$ cat src/rtl/ula_pkg.sv
// Shared types for the sequential ALU: opcode and FSM state encodings.
package ula_pkg;

  typedef enum logic [2:0] {
    OpAddi = 3'b000,
    OpAdd  = 3'b001,
    OpSubi = 3'b010,
    OpBeq  = 3'b011,
    OpAnd  = 3'b100,
    OpSub  = 3'b101,
    OpMul  = 3'b110,
    OpLi   = 3'b111
  } op_e;

  typedef enum logic [1:0] {
    StOcioso = 2'b00,
    StMult   = 2'b01,
    StSaida  = 2'b10
  } estado_e;

endpackage

$ cat src/rtl/ula_mult_seq.sv
// Iterative shift-add unsigned multiplier: one multiplier bit per cycle, LARGURA cycles.
module ula_mult_seq #(
  parameter int unsigned LARGURA = 8
) (
  input  logic                   clk,
  input  logic                   rst_n,
  input  logic                   start_i,
  input  logic [LARGURA-1:0]     op_a_i,
  input  logic [LARGURA-1:0]     op_b_i,
  output logic                   busy_o,
  output logic                   done_o,
  output logic [2*LARGURA-1:0]   product_o
);

  localparam int unsigned CntW = $clog2(LARGURA + 1);

  logic               busy_q, busy_d;
  logic [CntW-1:0]    cnt_q, cnt_d;
  logic [LARGURA-1:0] a_q, a_d;
  logic [LARGURA-1:0] hi_q, hi_d;
  logic [LARGURA-1:0] lo_q, lo_d;
  logic [LARGURA:0]   soma;

  always_comb begin
    busy_d = busy_q;
    cnt_d  = cnt_q;
    a_d    = a_q;
    hi_d   = hi_q;
    lo_d   = lo_q;
    soma   = {1'b0, hi_q} + (lo_q[0] ? {1'b0, a_q} : '0);
    if (start_i) begin
      busy_d = 1'b1;
      cnt_d  = CntW'(LARGURA);
      a_d    = op_a_i;
      hi_d   = '0;
      lo_d   = op_b_i;
    end else if (busy_q) begin
      if (cnt_q == '0) begin
        busy_d = 1'b0;
      end else begin
        // Add then shift the {carry, hi, lo} accumulator right by one.
        hi_d  = soma[LARGURA:1];
        lo_d  = {soma[0], lo_q[LARGURA-1:1]};
        cnt_d = cnt_q - CntW'(1);
      end
    end
  end

  always_ff @(posedge clk or negedge rst_n) begin
    if (!rst_n) begin
      busy_q <= 1'b0;
      cnt_q  <= '0;
      a_q    <= '0;
      hi_q   <= '0;
      lo_q   <= '0;
    end else begin
      busy_q <= busy_d;
      cnt_q  <= cnt_d;
      a_q    <= a_d;
      hi_q   <= hi_d;
      lo_q   <= lo_d;
    end
  end

  assign busy_o    = busy_q;
  assign done_o    = busy_q & (cnt_q == '0);
  assign product_o = {hi_q, lo_q};

endmodule

$ cat src/rtl/ula_seq.sv
// Sequential ALU with valid/ready handshake and registered result/flags.
// Define ULA_SEQ_MUL_EN to build the iterative multiplier; otherwise MUL reports Erro.
module ula_seq
  import ula_pkg::*;
#(
  parameter int unsigned LARGURA = 8
) (
  input  logic               clk,
  input  logic               rst_n,
  input  logic               in_valid,
  output logic               in_ready,
  input  logic [LARGURA-1:0] Dado1,
  input  logic [LARGURA-1:0] Dado2,
  input  logic [2:0]         ULAOp,
  output logic               out_valid,
  input  logic               out_ready,
  output logic [LARGURA-1:0] Result,
  output logic [LARGURA-1:0] ResultHi,
  output logic               Zero,
  output logic               Carry,
  output logic               Overflow,
  output logic               Negativo,
  output logic               Erro
);

  localparam int unsigned Msb = LARGURA - 1;

  estado_e            state_q, state_d;
  logic [LARGURA-1:0] result_q, result_d;
  logic [LARGURA-1:0] result_hi_q, result_hi_d;
  logic               zero_q, zero_d;
  logic               carry_q, carry_d;
  logic               overflow_q, overflow_d;
  logic               negativo_q, negativo_d;
  logic               erro_q, erro_d;

  op_e                op;
  logic               accept;
  logic               vai_mult;
  logic [LARGURA:0]   soma;
  logic [LARGURA:0]   dif;
  logic [LARGURA-1:0] alu_res;
  logic               alu_carry;
  logic               alu_ovf;
  logic               alu_erro;

  assign op       = op_e'(ULAOp);
  assign in_ready = (state_q == StOcioso);
  assign accept   = in_valid & in_ready;

`ifdef ULA_SEQ_MUL_EN
  logic                   mul_start;
  logic                   mul_busy;
  logic                   mul_done;
  logic [2*LARGURA-1:0]   mul_product;

  assign vai_mult  = (op == OpMul);
  assign mul_start = accept & vai_mult;

  ula_mult_seq #(
    .LARGURA (LARGURA)
  ) u_mult (
    .clk       (clk),
    .rst_n     (rst_n),
    .start_i   (mul_start),
    .op_a_i    (Dado1),
    .op_b_i    (Dado2),
    .busy_o    (mul_busy),
    .done_o    (mul_done),
    .product_o (mul_product)
  );
`else
  assign vai_mult = 1'b0;
`endif

  // Single-cycle datapath; MUL lands here only when the multiplier is not built.
  always_comb begin
    soma      = {1'b0, Dado1} + {1'b0, Dado2};
    dif       = {1'b0, Dado1} - {1'b0, Dado2};
    alu_res   = '0;
    alu_carry = 1'b0;
    alu_ovf   = 1'b0;
    alu_erro  = 1'b0;
    unique case (op)
      OpAdd, OpAddi: begin
        alu_res   = soma[Msb:0];
        alu_carry = soma[LARGURA];
        alu_ovf   = (Dado1[Msb] == Dado2[Msb]) && (alu_res[Msb] != Dado1[Msb]);
      end
      OpSub, OpSubi, OpBeq: begin
        alu_res   = dif[Msb:0];
        alu_carry = dif[LARGURA];
        alu_ovf   = (Dado1[Msb] != Dado2[Msb]) && (alu_res[Msb] != Dado1[Msb]);
      end
      OpAnd:   alu_res  = Dado1 & Dado2;
      OpLi:    alu_res  = Dado2;
      OpMul:   alu_erro = 1'b1;
      default: alu_res  = '0;
    endcase
  end

  always_comb begin
    state_d     = state_q;
    result_d    = result_q;
    result_hi_d = result_hi_q;
    zero_d      = zero_q;
    carry_d     = carry_q;
    overflow_d  = overflow_q;
    negativo_d  = negativo_q;
    erro_d      = erro_q;
    unique case (state_q)
      StOcioso: begin
        if (accept) begin
          if (vai_mult) begin
            state_d = StMult;
          end else begin
            state_d     = StSaida;
            result_d    = alu_res;
            result_hi_d = '0;
            zero_d      = (op == OpBeq) ? (Dado1 == Dado2) : (alu_res == '0);
            carry_d     = alu_carry;
            overflow_d  = alu_ovf;
            negativo_d  = alu_res[Msb];
            erro_d      = alu_erro;
          end
        end
      end
`ifdef ULA_SEQ_MUL_EN
      StMult: begin
        if (mul_busy && mul_done) begin
          state_d     = StSaida;
          result_d    = mul_product[Msb:0];
          result_hi_d = mul_product[2*LARGURA-1:LARGURA];
          zero_d      = (mul_product[Msb:0] == '0);
          carry_d     = 1'b0;
          overflow_d  = (mul_product[2*LARGURA-1:LARGURA] != '0);
          negativo_d  = mul_product[Msb];
          erro_d      = 1'b0;
        end
      end
`endif
      StSaida: begin
        if (out_ready) begin
          state_d = StOcioso;
        end
      end
      default: state_d = StOcioso;
    endcase
  end

  always_ff @(posedge clk or negedge rst_n) begin
    if (!rst_n) begin
      state_q     <= StOcioso;
      result_q    <= '0;
      result_hi_q <= '0;
      zero_q      <= 1'b0;
      carry_q     <= 1'b0;
      overflow_q  <= 1'b0;
      negativo_q  <= 1'b0;
      erro_q      <= 1'b0;
    end else begin
      state_q     <= state_d;
      result_q    <= result_d;
      result_hi_q <= result_hi_d;
      zero_q      <= zero_d;
      carry_q     <= carry_d;
      overflow_q  <= overflow_d;
      negativo_q  <= negativo_d;
      erro_q      <= erro_d;
    end
  end

  assign out_valid = (state_q == StSaida);
  assign Result    = result_q;
  assign ResultHi  = result_hi_q;
  assign Zero      = zero_q;
  assign Carry     = carry_q;
  assign Overflow  = overflow_q;
  assign Negativo  = negativo_q;
  assign Erro      = erro_q;

endmodule

$ cat config.mk
export PLATFORM = ihp-sg13g2
export DESIGN_NAME = ula_seq
export DESIGN_NICKNAME = d
export VERILOG_FILES = /design/src/rtl/ula_pkg.sv /design/src/rtl/ula_mult_seq.sv /design/src/rtl/ula_seq.sv
export SDC_FILE = /design/constraint.sdc
export NUM_CORES = 1
export LEC_CHECK = 0
export BUFFER_PORTS_ARGS = -buffer_cell sg13g2_buf_4
export CORE_MARGIN = 18
export CORE_UTILIZATION = 56
export CTS_CLUSTER_DIAMETER = 100
export DETAILED_ROUTE_END_ITERATION = 12
export GPL_TIMING_DRIVEN = 1
export PLACE_DENSITY = 0.85
export SETUP_SLACK_MARGIN = 0.15
export SLEW_MARGIN = 15
export SYNTH_ARGS = -nofsm -noshare
export SYNTH_HDL_FRONTEND = slang
export SYNTH_SLANG_ARGS = --single-unit
$ cat constraint.sdc
create_clock -name clk -period 2.55 [get_ports clk]
set_input_delay 0.51 -clock clk [delete_from_list [all_inputs] [get_ports clk]]
set_output_delay 0.51 -clock clk [all_outputs]
set_load 0.05 [all_outputs]
## Yosys cells after proc, flatten, opt, wreduce, memory -nomap -nowiden

Cells that the tools add are included.

| operators by class | value |
|---|---|
| reductions and logical operators | 9 |
| equal/unequal tests | 15 |
| bitwise logic cells | 2 |
| mux-type cells | 8 |
| add/subtract/negate cells | 2 |

Operator list:

| cell | number |
|---|---|
| $pmux W8 S4 | 1 |
| $eq A3 B3 Y1 const B | 4 |
| $add A8 B8 Y9 | 1 |
| $sub A8 B8 Y9 | 1 |
| $and A8 B8 Y8 | 1 |
| $eq A8 B8 Y1 | 1 |
| $logic_not A8 Y1 | 1 |
| $eq A3 B2 Y1 const B | 2 |
| $mux W2 | 2 |
| $ne A2 B1 Y1 const B | 2 |
| $pmux W1 S2 | 2 |
| $pmux W2 S2 | 1 |
| $reduce_and A2 Y1 | 2 |
| $eq A3 B1 Y1 const B | 1 |
| $logic_not A3 Y1 | 1 |
| $ne A1 B1 Y1 | 3 |
| $reduce_or A3 Y1 | 1 |
| $eq A2 B2 Y1 const B | 1 |
| $logic_and A1 B1 Y1 | 2 |
| $logic_not A2 Y1 | 1 |
| $mux W1 | 2 |
| $reduce_or A2 Y1 | 1 |
| $and A1 B1 Y1 | 1 |
| $eq A1 B1 Y1 | 1 |

| word-level totals | value |
|---|---|
| output and inout bits | 23 |
| register bits | 15 |
| input bits | 23 |

## Depth between registers and ports, before layout

Gate-level depths: netlist (run 1).

| logic depth | value |
|---|---|
| depth in word-level cells | 5 |
| gate-level depth with buffers | 10 |
| gate-level depth less buffers | 9 |

## Worst setup path before layout (run 1)

Ideal clock, no wire load.

| timing | value |
|---|---|
| path type | input to register |
| start | input port Dado1[0] |
| end | register zero_q (netlist: Zero) |
| buffers on the path | 1 |
| data arrival time | 1.822 ns |
| data required time | 2.432 ns |
| cell stages on the path | 10 |
| setup slack | 0.610 ns |
| cell sequence | buf_8 nand2b_2 a221oi_1 nor4_1 nor4_2 o21ai_1 a21o_1 nand4_1 nor4_1 a21o_1 |

| between the ends | value |
|---|---|
| word-level cells in the longest chain between the ends | 4 |
| elaborated cells on any way between the ends | 7 |
| classes of those cells | add/sub (2); eq/ne (1); mux (2); bitwise (1); reduce/logical (1) |

RTL lines:

| what | line | text |
|---|---|---|
| from (decl) | ula_seq.sv:12 | `input logic [LARGURA-1:0] Dado1,` |
| $sub A8 B8 Y9, or another cell as far along | ula_seq.sv:79 | `dif = {1'b0, Dado1} - {1'b0, Dado2};` |
| $pmux W8 S4 | ula_seq.sv:84 | `unique case (op)` |
| $logic_not A8 Y1 | ula_seq.sv:120 | `zero_d = (op == OpBeq) ? (Dado1 == Dado2) : (alu_res == '0);` |
| $mux W1 (*) | ula_seq.sv:120 |  |
| to (signal assigned) | ula_seq.sv:165 | `zero_q <= zero_d;` |
| to (decl) | ula_seq.sv:31 | `logic zero_q, zero_d;` |

Mark *: on every way between the ends. The rest lies on a longest branch, timed or not.
A chain may end at the register's enable or synchronous reset.

## Worst setup path in the final report (run 1)

| timing | value |
|---|---|
| start | input port Dado1[2] |
| end | register zero_q (netlist: Zero) |

Same word-level chain as after synthesis.

==> results of run 1 <==
-- routing by layer --
layer | part of all wire | vias up | GRT usage
Metal2 | 0.53 | 757 | 0.195
Metal3 | 0.44 | 30 | 0.113
Metal1 | - | 909 | -
Metal4 | 0.028 | 0 | 0
Metal5 | 0 | - | 0
-- cell usage in the layout, fill, tap and decap left out, drive strengths merged --
cell	instances
dfrbpq	13
and2	8
or3	3
xor2	3
xnor2	8
inv	19
nor2	24
tielo	8
and4	1
mux4	1
nand2	25
a21oi	14
a21o	9
nand2b	9
a221oi	8
nor4	5
o21ai	23
and3	2
nand4	4
a22oi	7
nand3b	4
nor2b	9
buf	49
or2	4
nand3	5
mux2	6
nor3	9
-- logic make-up (layout without fill, tap and decap cells) --
group | count (synthesis) | after routing | share of synthesized area
buffers and inverters | 36 | 68 | 0.111
xor gates and xnor gates | 11 | 11 | 0.0545
other | 1 | 8 | 0.00248
DFF | 13 | 13 | 0.217
and+or+nand+nor | 112 | 112 | 0.345
AOI/OAI and AO/OA | 61 | 61 | 0.219
muxes | 7 | 7 | 0.0507
-- cell type report --
class | instances | area (sq um) | area share
clock buffer | 3 | 43.5 | 0.0128
clock inverter | 1 | 5.44 | 0.00160
inverter | 18 | 98.0 | 0.0288
multi-input combinational | 191 | 1960 | 0.576
sequential | 13 | 637 | 0.187
tie | 8 | 58.1 | 0.0170
timing repair buffer | 46 | 602 | 0.177
-- registers in the layout, indices dropped and copies added, names as in the netlist --
register,flops
Result,8
Carry,1
Erro,1
Overflow,1
Zero,1
state_q,1
-- synthesized netlist by cell type, drive strengths merged --
| cell type | instances | area [sq um] |
|---|---|---|
| buf | 18 | 229 |
| nand4 | 4 | 43.5 |
| or3 | 3 | 43.5 |
| tielo | 1 | 7.26 |
| nor2b | 9 | 85.3 |
| nand2 | 25 | 181 |
| dfrbpq | 13 | 637 |
| mux2 | 6 | 111 |
| o21ai | 23 | 209 |
| nand2b | 9 | 87.1 |
| and3 | 2 | 25.4 |
| nand3 | 5 | 45.4 |
| mux4 | 1 | 38.1 |
| nor3 | 9 | 81.6 |
| nor2 | 24 | 174 |
| a221oi | 8 | 116 |
| xnor2 | 8 | 116 |
| a22oi | 7 | 75.9 |
| inv | 18 | 98.0 |
| xor2 | 3 | 43.5 |
| nor4 | 5 | 65.3 |
| a21oi | 14 | 127 |
| a21o | 9 | 114 |
| nand3b | 4 | 50.8 |
| or2 | 4 | 39.9 |
| and2 | 8 | 72.6 |
| and4 | 1 | 14.5 |
-- metrics by stage --
| step | utilization | cells | area (sq um) |
|---|---|---|---|
| 5_1_grt | 0.695 | 280 | 3410 |
| 6_report | 0.695 | 280 | 3410 |
| 3_3_place_gp | 0.685 | 276 | 3360 |
| 2_1_floorplan | - | 248 | 2980 |
| 4_1_cts | 0.695 | 280 | 3410 |
| 3_5_place_dp | 0.685 | 276 | 3360 |
-- how the worst max path moves through the flow --
stage,to,slack [ns],cells past startpoint,from
global placement,Zero,0.35,11,Dado1[2]
floorplan,Zero,0.61,10,Dado1[0]
global route,Zero,0.23,11,Dado1[2]
detailed placement,Zero,0.29,11,Dado1[2]
finish,Zero,0.42,11,Dado1[2]
CTS,Zero,0.47,11,Dado1[2]
-- power by group through the flow --
stage	Sequential, uW	Clock (uW)	Combinational (uW)
after floorplan	420	0	171
after global placement	352	0	349
after detailed placement	354	0	353
after CTS	351	86.2	354
after global routing	353	94.7	381
final	350	86.9	352
-- worst max-delay path: cells and delay by family --
kind                   cells  cell delay (ns)
and+or+nand+nor            6             0.91
AOI/OAI and AO/OA          3             0.57
buffers and inverters      2             0.20
==> results_tabular.tex, run 1 <==
\begin{tabular}{lr}
\hline
Metric & Value \\
\hline
\multicolumn{2}{l}{\textbf{Route}} \\
Antenna Violating Nets Remaining & 0 \\
Wire length after detailed routing & 6.15 mm \\
Metal2 Routed Length & 3.26 mm \\
Total vias in the final route & 1,696 \\
WL per Instance & 22.0 um \\
1st-pass router iterations & 4 \\
Mean number of vias per cell & 6.06 \\
Iter 0 DRT Violations & 144 \\
Metal4 Routed Length & 172 um \\
DRC violations left & 0 \\
Metal3 wire len & 2.72 mm \\
\multicolumn{2}{l}{\textbf{Timing}} \\
Final Hold Violating Endpoints & 0 \\
Total negative slack for setup checks & 0 ns \\
Worst slew margin & 0.869 \\
Hold WS & 0.294 ns \\
Crit path time final & 2.13 ns \\
RSZ-0062 raised after global routing & false \\
Setup violations, final & 0 \\
Pins over their fanout limit & 0 \\
Max-slew violation count & 0 \\
Post-route clock skew & 0.00280 ns \\
Setup WS post-layout & 0.425 ns \\
Slew of the pin with the lowest slew margin & 0.328 ns \\
Period utilisation layout & 0.833 \\
Highest Clock Rate & 471 MHz \\
\multicolumn{2}{l}{\textbf{Clock tree}} \\
Cts repair resizes & 0 \\
Number of buffers added for setup after CTS & 0 \\
Max clock buf depth & 2 \\
Clock buffer count from CTS & 3 \\
CTS tree & done \\
Post-cts hold buffer count & 0 \\
Clock Sinks & 13 \\
Root buffer cell & sg13g2\_buf\_4 \\
Number of H-tree levels & 1 \\
Insertion delay to the later sink of the worst-skew pair & 0.17 ns \\
Clock transition at the registers of the reported paths & 0.05 ns \\
\multicolumn{2}{l}{\textbf{Layout}} \\
Final layout net count & 304 \\
Relative area change from synthesis to final layout & 16.2\% \\
Count of inserted antenna diode cells & 0 \\
Fill count & 260 \\
Layout cell share with drive strength beyond 1 & 0.175 \\
\multicolumn{2}{l}{\textbf{Logic synthesis}} \\
Synth cell types & 33 \\
\#FFs+latches synth & 13 \\
Synthesized area per cell & 12.2 sq um \\
Total of warnings raised by yosys & 1 \\
Synthesized instance count & 241 \\
Cell area after synthesis & 2930 sq um \\
Share of synthesized area occupied by flip-flops and latches & 0.217 \\
\multicolumn{2}{l}{\textbf{Global route}} \\
Vias in the first global route & 1,750 \\
Initial antenna violation count & 0 \\
Wire length of the first global-routing pass & 10.5 mm \\
Grt ovf & 0 \\
All-Layer GR Usage & 0.0745 \\
Largest net degree at the start of global routing & 9 \\
\multicolumn{2}{l}{\textbf{Worst setup path}} \\
Arr. time, crit path & 2.18 ns \\
Critical R2R Launch & state\_q[1] \\
Sort of element at the start of the critical path & primary input \\
Destination of the worst register-to-register timing path & Zero \\
Crit Path Class & primary input to register \\
Critical Path, Cell by Cell & buf\_4, buf\_1, nor2b\_2, nor3\_1, nor4\_1, nor4\_2, o21ai\_1, a21o\_1, nand4\_1, nor4\_1, a21o\_1 \\
WP data required & 2.61 ns \\
Logic depth of the worst register-to-register path & 8 \\
Setup crit end kind & register \\
Worst-case register-to-register setup slack & 1.38 ns \\
Cell with the largest stage delay on the worst path & sg13g2\_o21ai\_1 \\
Crit-path max FO & 6 \\
Largest incremental delay on the critical path & 0.26 ns \\
\multicolumn{2}{l}{\textbf{Placed design}} \\
Placer congestion estimate & 0.494 \\
Number of I/O port buffers & 37 \\
Post-place setup slack & 0.292 ns \\
Placed wire-length estimate & 5.23 mm \\
\multicolumn{2}{l}{\textbf{Floorplanning}} \\
Horiz. Die Dim & 108 um \\
Starting density of the core & 0.599 \\
Floorplan die height & 108 um \\
Std-Cell Rows & 18 \\
Overall die area & 11,700 sq um \\
Std-Cell Core Area & 4900 sq um \\
Number of tapcells & 0 \\
IO Pins & 46 \\
\multicolumn{2}{l}{\textbf{Worst hold path}} \\
Hold Path Class & register to register \\
Worst hold path cell count & 2 \\
Hold wc startpoint & Result[6] \\
Destination of the worst hold path & Result[6] \\
\multicolumn{2}{l}{\textbf{Power and ir drop}} \\
P\_sw & 272 uW \\
Clock power share & 0.110 \\
Logic pwr share & 0.447 \\
Worst vdd rail ir drop & 0.00253 V \\
Internal power consumption & 516 uW \\
Share of total power in sequential cells & 0.443 \\
Pwr per Cell Area & 232 nW/um\^{}2 \\
Static leakage & 0.112 uW \\
Switching power as a share of total power & 0.345 \\
Tot Pwr & 789 uW \\
\multicolumn{2}{l}{\textbf{Status}} \\
Run status & completed \\
\multicolumn{2}{l}{\textbf{Run}} \\
Maxcap violations & 0 \\
\hline
\end{tabular}
No activity file was read; power rests on OpenSTA's default activity.
==> inputs of run 2 (changes only) <==
==> constraint.sdc (replaced) <==
create_clock -name clk -period 2.1 [get_ports clk]
set_input_delay 0.42 -clock clk [delete_from_list [all_inputs] [get_ports clk]]
set_output_delay 0.42 -clock clk [all_outputs]
set_load 0.05 [all_outputs]
==> results_tabular.tex, run 2 (synthesized netlist as in run 1, its figures left out) <==
\begin{tabular}{lr}
\hline
Metric & Value \\
\hline
\multicolumn{2}{l}{\textbf{Status}} \\
Run status & completed \\
\multicolumn{2}{l}{\textbf{Placed design}} \\
Placer congestion estimate & 0.491 \\
Number of I/O port buffers & 37 \\
Post-place setup slack & 0.0236 ns \\
Placed wire-length estimate & 5.39 mm \\
\multicolumn{2}{l}{\textbf{Layout}} \\
Relative area change from synthesis to final layout & 20.2\% \\
Final layout net count & 313 \\
Layout cell share with drive strength beyond 1 & 0.190 \\
Max reg flops & 8 \\
Most common cell after layout, fill and taps aside & sg13g2\_buf\_4 \\
Count of inserted antenna diode cells & 0 \\
Commonest cells after routing, fill and taps aside & sg13g2\_buf\_4, sg13g2\_nand2\_1, sg13g2\_nor2\_1 \\
\multicolumn{2}{l}{\textbf{Floorplanning}} \\
Starting density of the core & 0.599 \\
Number of tapcells & 0 \\
Std-Cell Rows & 18 \\
Horiz. Die Dim & 108 um \\
Std-Cell Core Area & 4900 sq um \\
Overall die area & 11,700 sq um \\
IO Pins & 46 \\
Floorplan die height & 108 um \\
\multicolumn{2}{l}{\textbf{Worst setup path}} \\
Critical Path, Cell by Cell & buf\_4, nand2b\_2, a221oi\_1, buf\_2, nor4\_2, nor4\_2, o21ai\_1, buf\_1, a21o\_1, nand4\_1, nor4\_2, a21o\_1 \\
Cell family with most CP delay & simple AND/OR/NAND/NOR gates \\
Sort of element at the start of the critical path & primary input \\
Crit-path max FO & 4 \\
Arr. time, crit path & 1.96 ns \\
Largest incremental delay on the critical path & 0.20 ns \\
Setup crit end kind & register \\
Cell with the most instances on the worst path & sg13g2\_nor4\_2 \\
Cell with the largest stage delay on the worst path & sg13g2\_o21ai\_1 \\
WP data required & 2.16 ns \\
Crit Path Class & primary input to register \\
Number of buffer and inverter stages on the critical path & 3 \\
\multicolumn{2}{l}{\textbf{Route}} \\
Metal4 Routed Length & 283 um \\
Metal2 Routed Length & 3.37 mm \\
DRC violations left & 0 \\
WL per Instance & 23.0 um \\
Total vias in the final route & 1,820 \\
Metal3 wire len & 3.00 mm \\
Antenna Violating Nets Remaining & 0 \\
1st-pass router iterations & 4 \\
Mean number of vias per cell & 6.30 \\
Iter 0 DRT Violations & 141 \\
Wire length after detailed routing & 6.66 mm \\
\multicolumn{2}{l}{\textbf{Global route}} \\
All-Layer GR Usage & 0.0780 \\
Wire length of the first global-routing pass & 10.9 mm \\
Vias in the first global route & 1,778 \\
Initial antenna violation count & 0 \\
Grt ovf & 0 \\
Largest net degree at the start of global routing & 9 \\
\multicolumn{2}{l}{\textbf{Power and ir drop}} \\
Worst vdd rail ir drop & 0.00211 V \\
Static leakage & 0.106 uW \\
Pwr per Cell Area & 276 nW/um\^{}2 \\
\multicolumn{2}{l}{\textbf{Timing}} \\
Setup violations, final & 0 \\
RSZ-0062 raised after global routing & false \\
Final Hold Violating Endpoints & 0 \\
Max-slew violation count & 0 \\
Total negative slack for setup checks & 0 ns \\
Highest Clock Rate & 527 MHz \\
Worst slew margin & 0.876 \\
Slew of the pin with the lowest slew margin & 0.310 ns \\
Post-route clock skew & 0.00189 ns \\
Period utilisation layout & 0.904 \\
Crit path time final & 1.90 ns \\
Pins over their fanout limit & 0 \\
Setup WS post-layout & 0.202 ns \\
\multicolumn{2}{l}{\textbf{Clock tree}} \\
Root buffer cell & sg13g2\_buf\_4 \\
CTS tree & done \\
Clock Sinks & 13 \\
Clock transition at the registers of the reported paths & 0.05 ns \\
Clock buffer count from CTS & 3 \\
Insertion delay to the later sink of the worst-skew pair & 0.17 ns \\
Max clock buf depth & 2 \\
Post-cts hold buffer count & 0 \\
Number of H-tree levels & 1 \\
\multicolumn{2}{l}{\textbf{Run}} \\
Maxcap violations & 0 \\
\multicolumn{2}{l}{\textbf{Worst hold path}} \\
Hold Path Class & register to register \\
\hline
\end{tabular}
[run 2: per-layer routing]
metal	up-vias	part of all wire	global-route usage
Metal5	-	0	0
Metal4	0	0.042	0
Metal2	829	0.51	0.200
Metal1	936	-	-
Metal3	55	0.45	0.122
[run 2: final timing paths]
check                            from          to  slack (ns)  depth (start not counted)
min reg2reg                 Result[2]   Result[2]        0.30                          2
min                         Result[2]   Result[2]        0.30                          2
max                          Dado1[0]        Zero        0.20                         12
max reg2reg                state_q[1]        Zero        0.86                          8
max in group asynchronous       rst_n  state_q[1]        1.37                          2
min in group asynchronous       rst_n   Result[5]        0.44                          1
[run 2: repair_timing]
item	in CTS	in global routing
setup buffers	0	6
resized for setup	0	5
endpoints found under the setup margin	0	1
[run 2: through the flow]
| step | std cells | total power, uW | hold slack (ns) | util | area [sq um] |
|---|---|---|---|---|---|
| 5_1_grt | 289 | 1020 | 0.332 | 0.719 | 3520 |
| 2_1_floorplan | 248 | 719 | 0.409 | - | 2980 |
| 3_5_place_dp | 279 | 861 | 0.288 | 0.690 | 3380 |
| 6_report | 289 | 973 | 0.303 | 0.719 | 3520 |
| 4_1_cts | 283 | 965 | 0.309 | 0.700 | 3430 |
| 3_3_place_gp | 279 | 855 | 0.281 | 0.690 | 3380 |
[run 2: worst register-to-register path, stage delays in order, from the launching register on]
cell	delay [ns]
sg13g2_dfrbpq_1	0.19
sg13g2_inv_1	0.06
sg13g2_nand2_1	0.17
sg13g2_a21oi_1	0.11
sg13g2_o21ai_1	0.09
sg13g2_inv_1	0.05
sg13g2_nand4_1	0.15
sg13g2_nor4_2	0.17
sg13g2_a21o_1	0.13
[run 2: report_power, final]
part           total (uW)  internal (uW)  switching (uW)
logic                 444            176             268
registers             424            404            20.1
clock network         105           54.1            50.8
[run 2: final cells by class]
cell class | count | area, sq um
multi-input combinational | 191 | 2010
fill | 251 | 1380
timing repair buffer | 55 | 670
sequential | 13 | 637
inverter | 18 | 98.0
tie | 8 | 58.1
clock buffer | 3 | 43.5
clock inverter | 1 | 5.44
==> inputs of run 3 (changes only) <==
--- a/config.mk
+++ b/config.mk
@@ -6,7 +6,7 @@
 export NUM_CORES = 1
 export LEC_CHECK = 0
 export BUFFER_PORTS_ARGS = -buffer_cell sg13g2_buf_4
-export CORE_MARGIN = 18
+export CORE_MARGIN = 17
 export CORE_UTILIZATION = 56
 export CTS_CLUSTER_DIAMETER = 100
 export DETAILED_ROUTE_END_ITERATION = 12
==> constraint.sdc (replaced) <==
create_clock -name clk -period 2.08 [get_ports clk]
set_input_delay 0.416 -clock clk [delete_from_list [all_inputs] [get_ports clk]]
set_output_delay 0.416 -clock clk [all_outputs]
set_load 0.05 [all_outputs]
==> results_tabular.tex, run 3 (synthesized netlist as in run 1, its figures left out) <==
\begin{tabular}{lr}
\hline
Metric & Value \\
\hline
\multicolumn{2}{l}{\textbf{Floorplanning}} \\
Number of tapcells & 0 \\
IO Pins & 46 \\
Std-Cell Rows & 18 \\
Overall die area & 11,300 sq um \\
Starting density of the core & 0.599 \\
Floorplan die height & 106 um \\
Horiz. Die Dim & 106 um \\
Std-Cell Core Area & 4900 sq um \\
\multicolumn{2}{l}{\textbf{Clock tree}} \\
Post-cts hold buffer count & 0 \\
Max clock buf depth & 2 \\
Insertion delay to the later sink of the worst-skew pair & 0.17 ns \\
Clock Sinks & 13 \\
Clock buffer count from CTS & 3 \\
Clock transition at the registers of the reported paths & 0.05 ns \\
Root buffer cell & sg13g2\_buf\_4 \\
CTS tree & done \\
Number of H-tree levels & 1 \\
\multicolumn{2}{l}{\textbf{Timing}} \\
Crit path time final & 1.82 ns \\
Setup violations, final & 0 \\
RSZ-0062 raised after global routing & false \\
Setup WS post-layout & 0.264 ns \\
Pins over their fanout limit & 0 \\
Highest Clock Rate & 551 MHz \\
Final Hold Violating Endpoints & 0 \\
Post-route clock skew & 0.000364 ns \\
Worst slew margin & 0.880 \\
Slew of the pin with the lowest slew margin & 0.300 ns \\
Max-slew violation count & 0 \\
Period utilisation layout & 0.873 \\
\multicolumn{2}{l}{\textbf{Layout}} \\
Layout cell share with drive strength beyond 1 & 0.203 \\
Commonest cells after routing, fill and taps aside & sg13g2\_buf\_4, sg13g2\_nand2\_1, sg13g2\_o21ai\_1, sg13g2\_nor2\_1, sg13g2\_buf\_1 \\
Max reg flops & 8 \\
Fin util & 0.731 \\
Final layout net count & 319 \\
Fill count & 266 \\
Most common cell after layout, fill and taps aside & sg13g2\_buf\_4 \\
Relative area change from synthesis to final layout & 22.2\% \\
Post-layout instance area & 3580 sq um \\
Count of inserted antenna diode cells & 0 \\
\multicolumn{2}{l}{\textbf{Worst setup path}} \\
Logic depth of the worst register-to-register path & 8 \\
Destination of the worst register-to-register timing path & Zero \\
Cell with the most instances on the worst path & sg13g2\_nor4\_2 \\
Critical Path, Cell by Cell & buf\_4, nand2b\_2, a221oi\_1, buf\_2, nor4\_2, nor4\_2, o21ai\_1, buf\_1, nand4\_1, nand4\_1, nor4\_2, a21o\_1 \\
Critical R2R Launch & state\_q[1] \\
Number of buffer and inverter stages on the critical path & 3 \\
Setup crit end kind & register \\
Arr. time, crit path & 1.87 ns \\
Cell family with most CP delay & simple AND/OR/NAND/NOR gates \\
Crit-path max FO & 4 \\
Crit Path Class & primary input to register \\
Worst-case register-to-register setup slack & 0.95 ns \\
Worst setup path endpoint & Zero \\
Cell with the largest stage delay on the worst path & sg13g2\_a221oi\_1 \\
Worst path depth & 12 \\
CP Launch Point & Dado1[0] \\
Sort of element at the start of the critical path & primary input \\
Largest incremental delay on the critical path & 0.22 ns \\
WP data required & 2.14 ns \\
\multicolumn{2}{l}{\textbf{Placed design}} \\
Post-place setup slack & -0.0198 ns \\
Placer congestion estimate & 0.487 \\
Number of I/O port buffers & 37 \\
Placed wire-length estimate & 5.45 mm \\
Area of placed instances & 3390 sq um \\
\multicolumn{2}{l}{\textbf{Route}} \\
Total vias in the final route & 1,828 \\
WL per Instance & 22.6 um \\
Iter 0 DRT Violations & 162 \\
Antenna Violating Nets Remaining & 0 \\
Mean number of vias per cell & 6.20 \\
DRC violations left & 0 \\
Wire length after detailed routing & 6.65 mm \\
1st-pass router iterations & 4 \\
\multicolumn{2}{l}{\textbf{Global route}} \\
Vias in the first global route & 1,790 \\
Grt ovf & 0 \\
Wire length of the first global-routing pass & 10.8 mm \\
Largest net degree at the start of global routing & 9 \\
Initial antenna violation count & 0 \\
All-Layer GR Usage & 0.0823 \\
\multicolumn{2}{l}{\textbf{Power and ir drop}} \\
Worst vdd rail ir drop & 0.00179 V \\
Static leakage & 0.100 uW \\
Pwr per Cell Area & 276 nW/um\^{}2 \\
\multicolumn{2}{l}{\textbf{Run}} \\
Maxcap violations & 0 \\
\multicolumn{2}{l}{\textbf{Status}} \\
Run status & completed \\
\multicolumn{2}{l}{\textbf{Worst hold path}} \\
Hold Path Class & register to register \\
\hline
\end{tabular}
==> run 3: cell count changes in the layout (fill, tap and decap cells not counted) <==
cell            change
sg13g2_a21oi_1      -1
sg13g2_a21oi_2      +1
sg13g2_buf_1        +3
sg13g2_buf_2        +3
sg13g2_nor2_1       -1
sg13g2_nor2_2       +1
==> run 3: worst min path at each step <==
| stage | from | end | slack (ns) | depth (start not counted) |
|---|---|---|---|---|
| final | Result[6] | Result[6] | 0.30 | 2 |
| after global routing | Result[6] | Result[6] | 0.32 | 2 |
| after CTS | Result[6] | Result[6] | 0.30 | 2 |
| after detailed placement | Result[6] | Result[6] | 0.28 | 2 |
| after global placement | Result[6] | Result[6] | 0.28 | 2 |
| after floorplan | Result[1] | Result[1] | 0.41 | 2 |
==> run 3: what timing repair did <==
item	4_1_cts	5_1_grt
endpoints found under the setup margin	0	3
gates resized for setup	0	8
setup buffers	0	11
==> run 3: through the flow <==
stage	hold WS (ns)	power, uW	setup TNS [ns]	cells
final	0.296	989	0	295
after global placement	0.282	861	0	280
after global routing	0.318	1040	0	295
after detailed placement	0.283	871	-0.0198	280
after CTS	0.296	975	0	284
after floorplan	0.409	725	0	248
==> run 3: where the power goes <==
group	switching, uW	total [uW]	internal, uW
clock	49.5	104	54.6
combinational	274	458	184
sequential	19.4	427	407
==> run 3: cell type report <==
type | count | area [sq um] | area share
Multi-Input combinational cell | 191 | 2020 | 0.564
Clock inverter | 1 | 5.44 | 0.00152
Clock buffer | 3 | 43.5 | 0.0122
Tie cell | 8 | 58.1 | 0.0162
Inverter | 18 | 98.0 | 0.0274
Timing Repair Buffer | 61 | 719 | 0.201
Sequential cell | 13 | 637 | 0.178
==> run 3: tightest hold or removal path, cell delays in order (launching register included) <==
cell and delay [ns]:
sg13g2_dfrbpq_1 0.19, sg13g2_nand2_1 0.04, sg13g2_o21ai_1 0.04
==> run 3: metal layers <==
layer / part of all wire / track usage / routed length, um / vias up
Metal4: 0.054 / 0.000861 / 357 / 0
Metal1: - / - / - / 945
Metal2: 0.52 / 0.216 / 3460 / 815
Metal3: 0.43 / 0.124 / 2840 / 68
Metal5: 0 / 0 / 0 / -
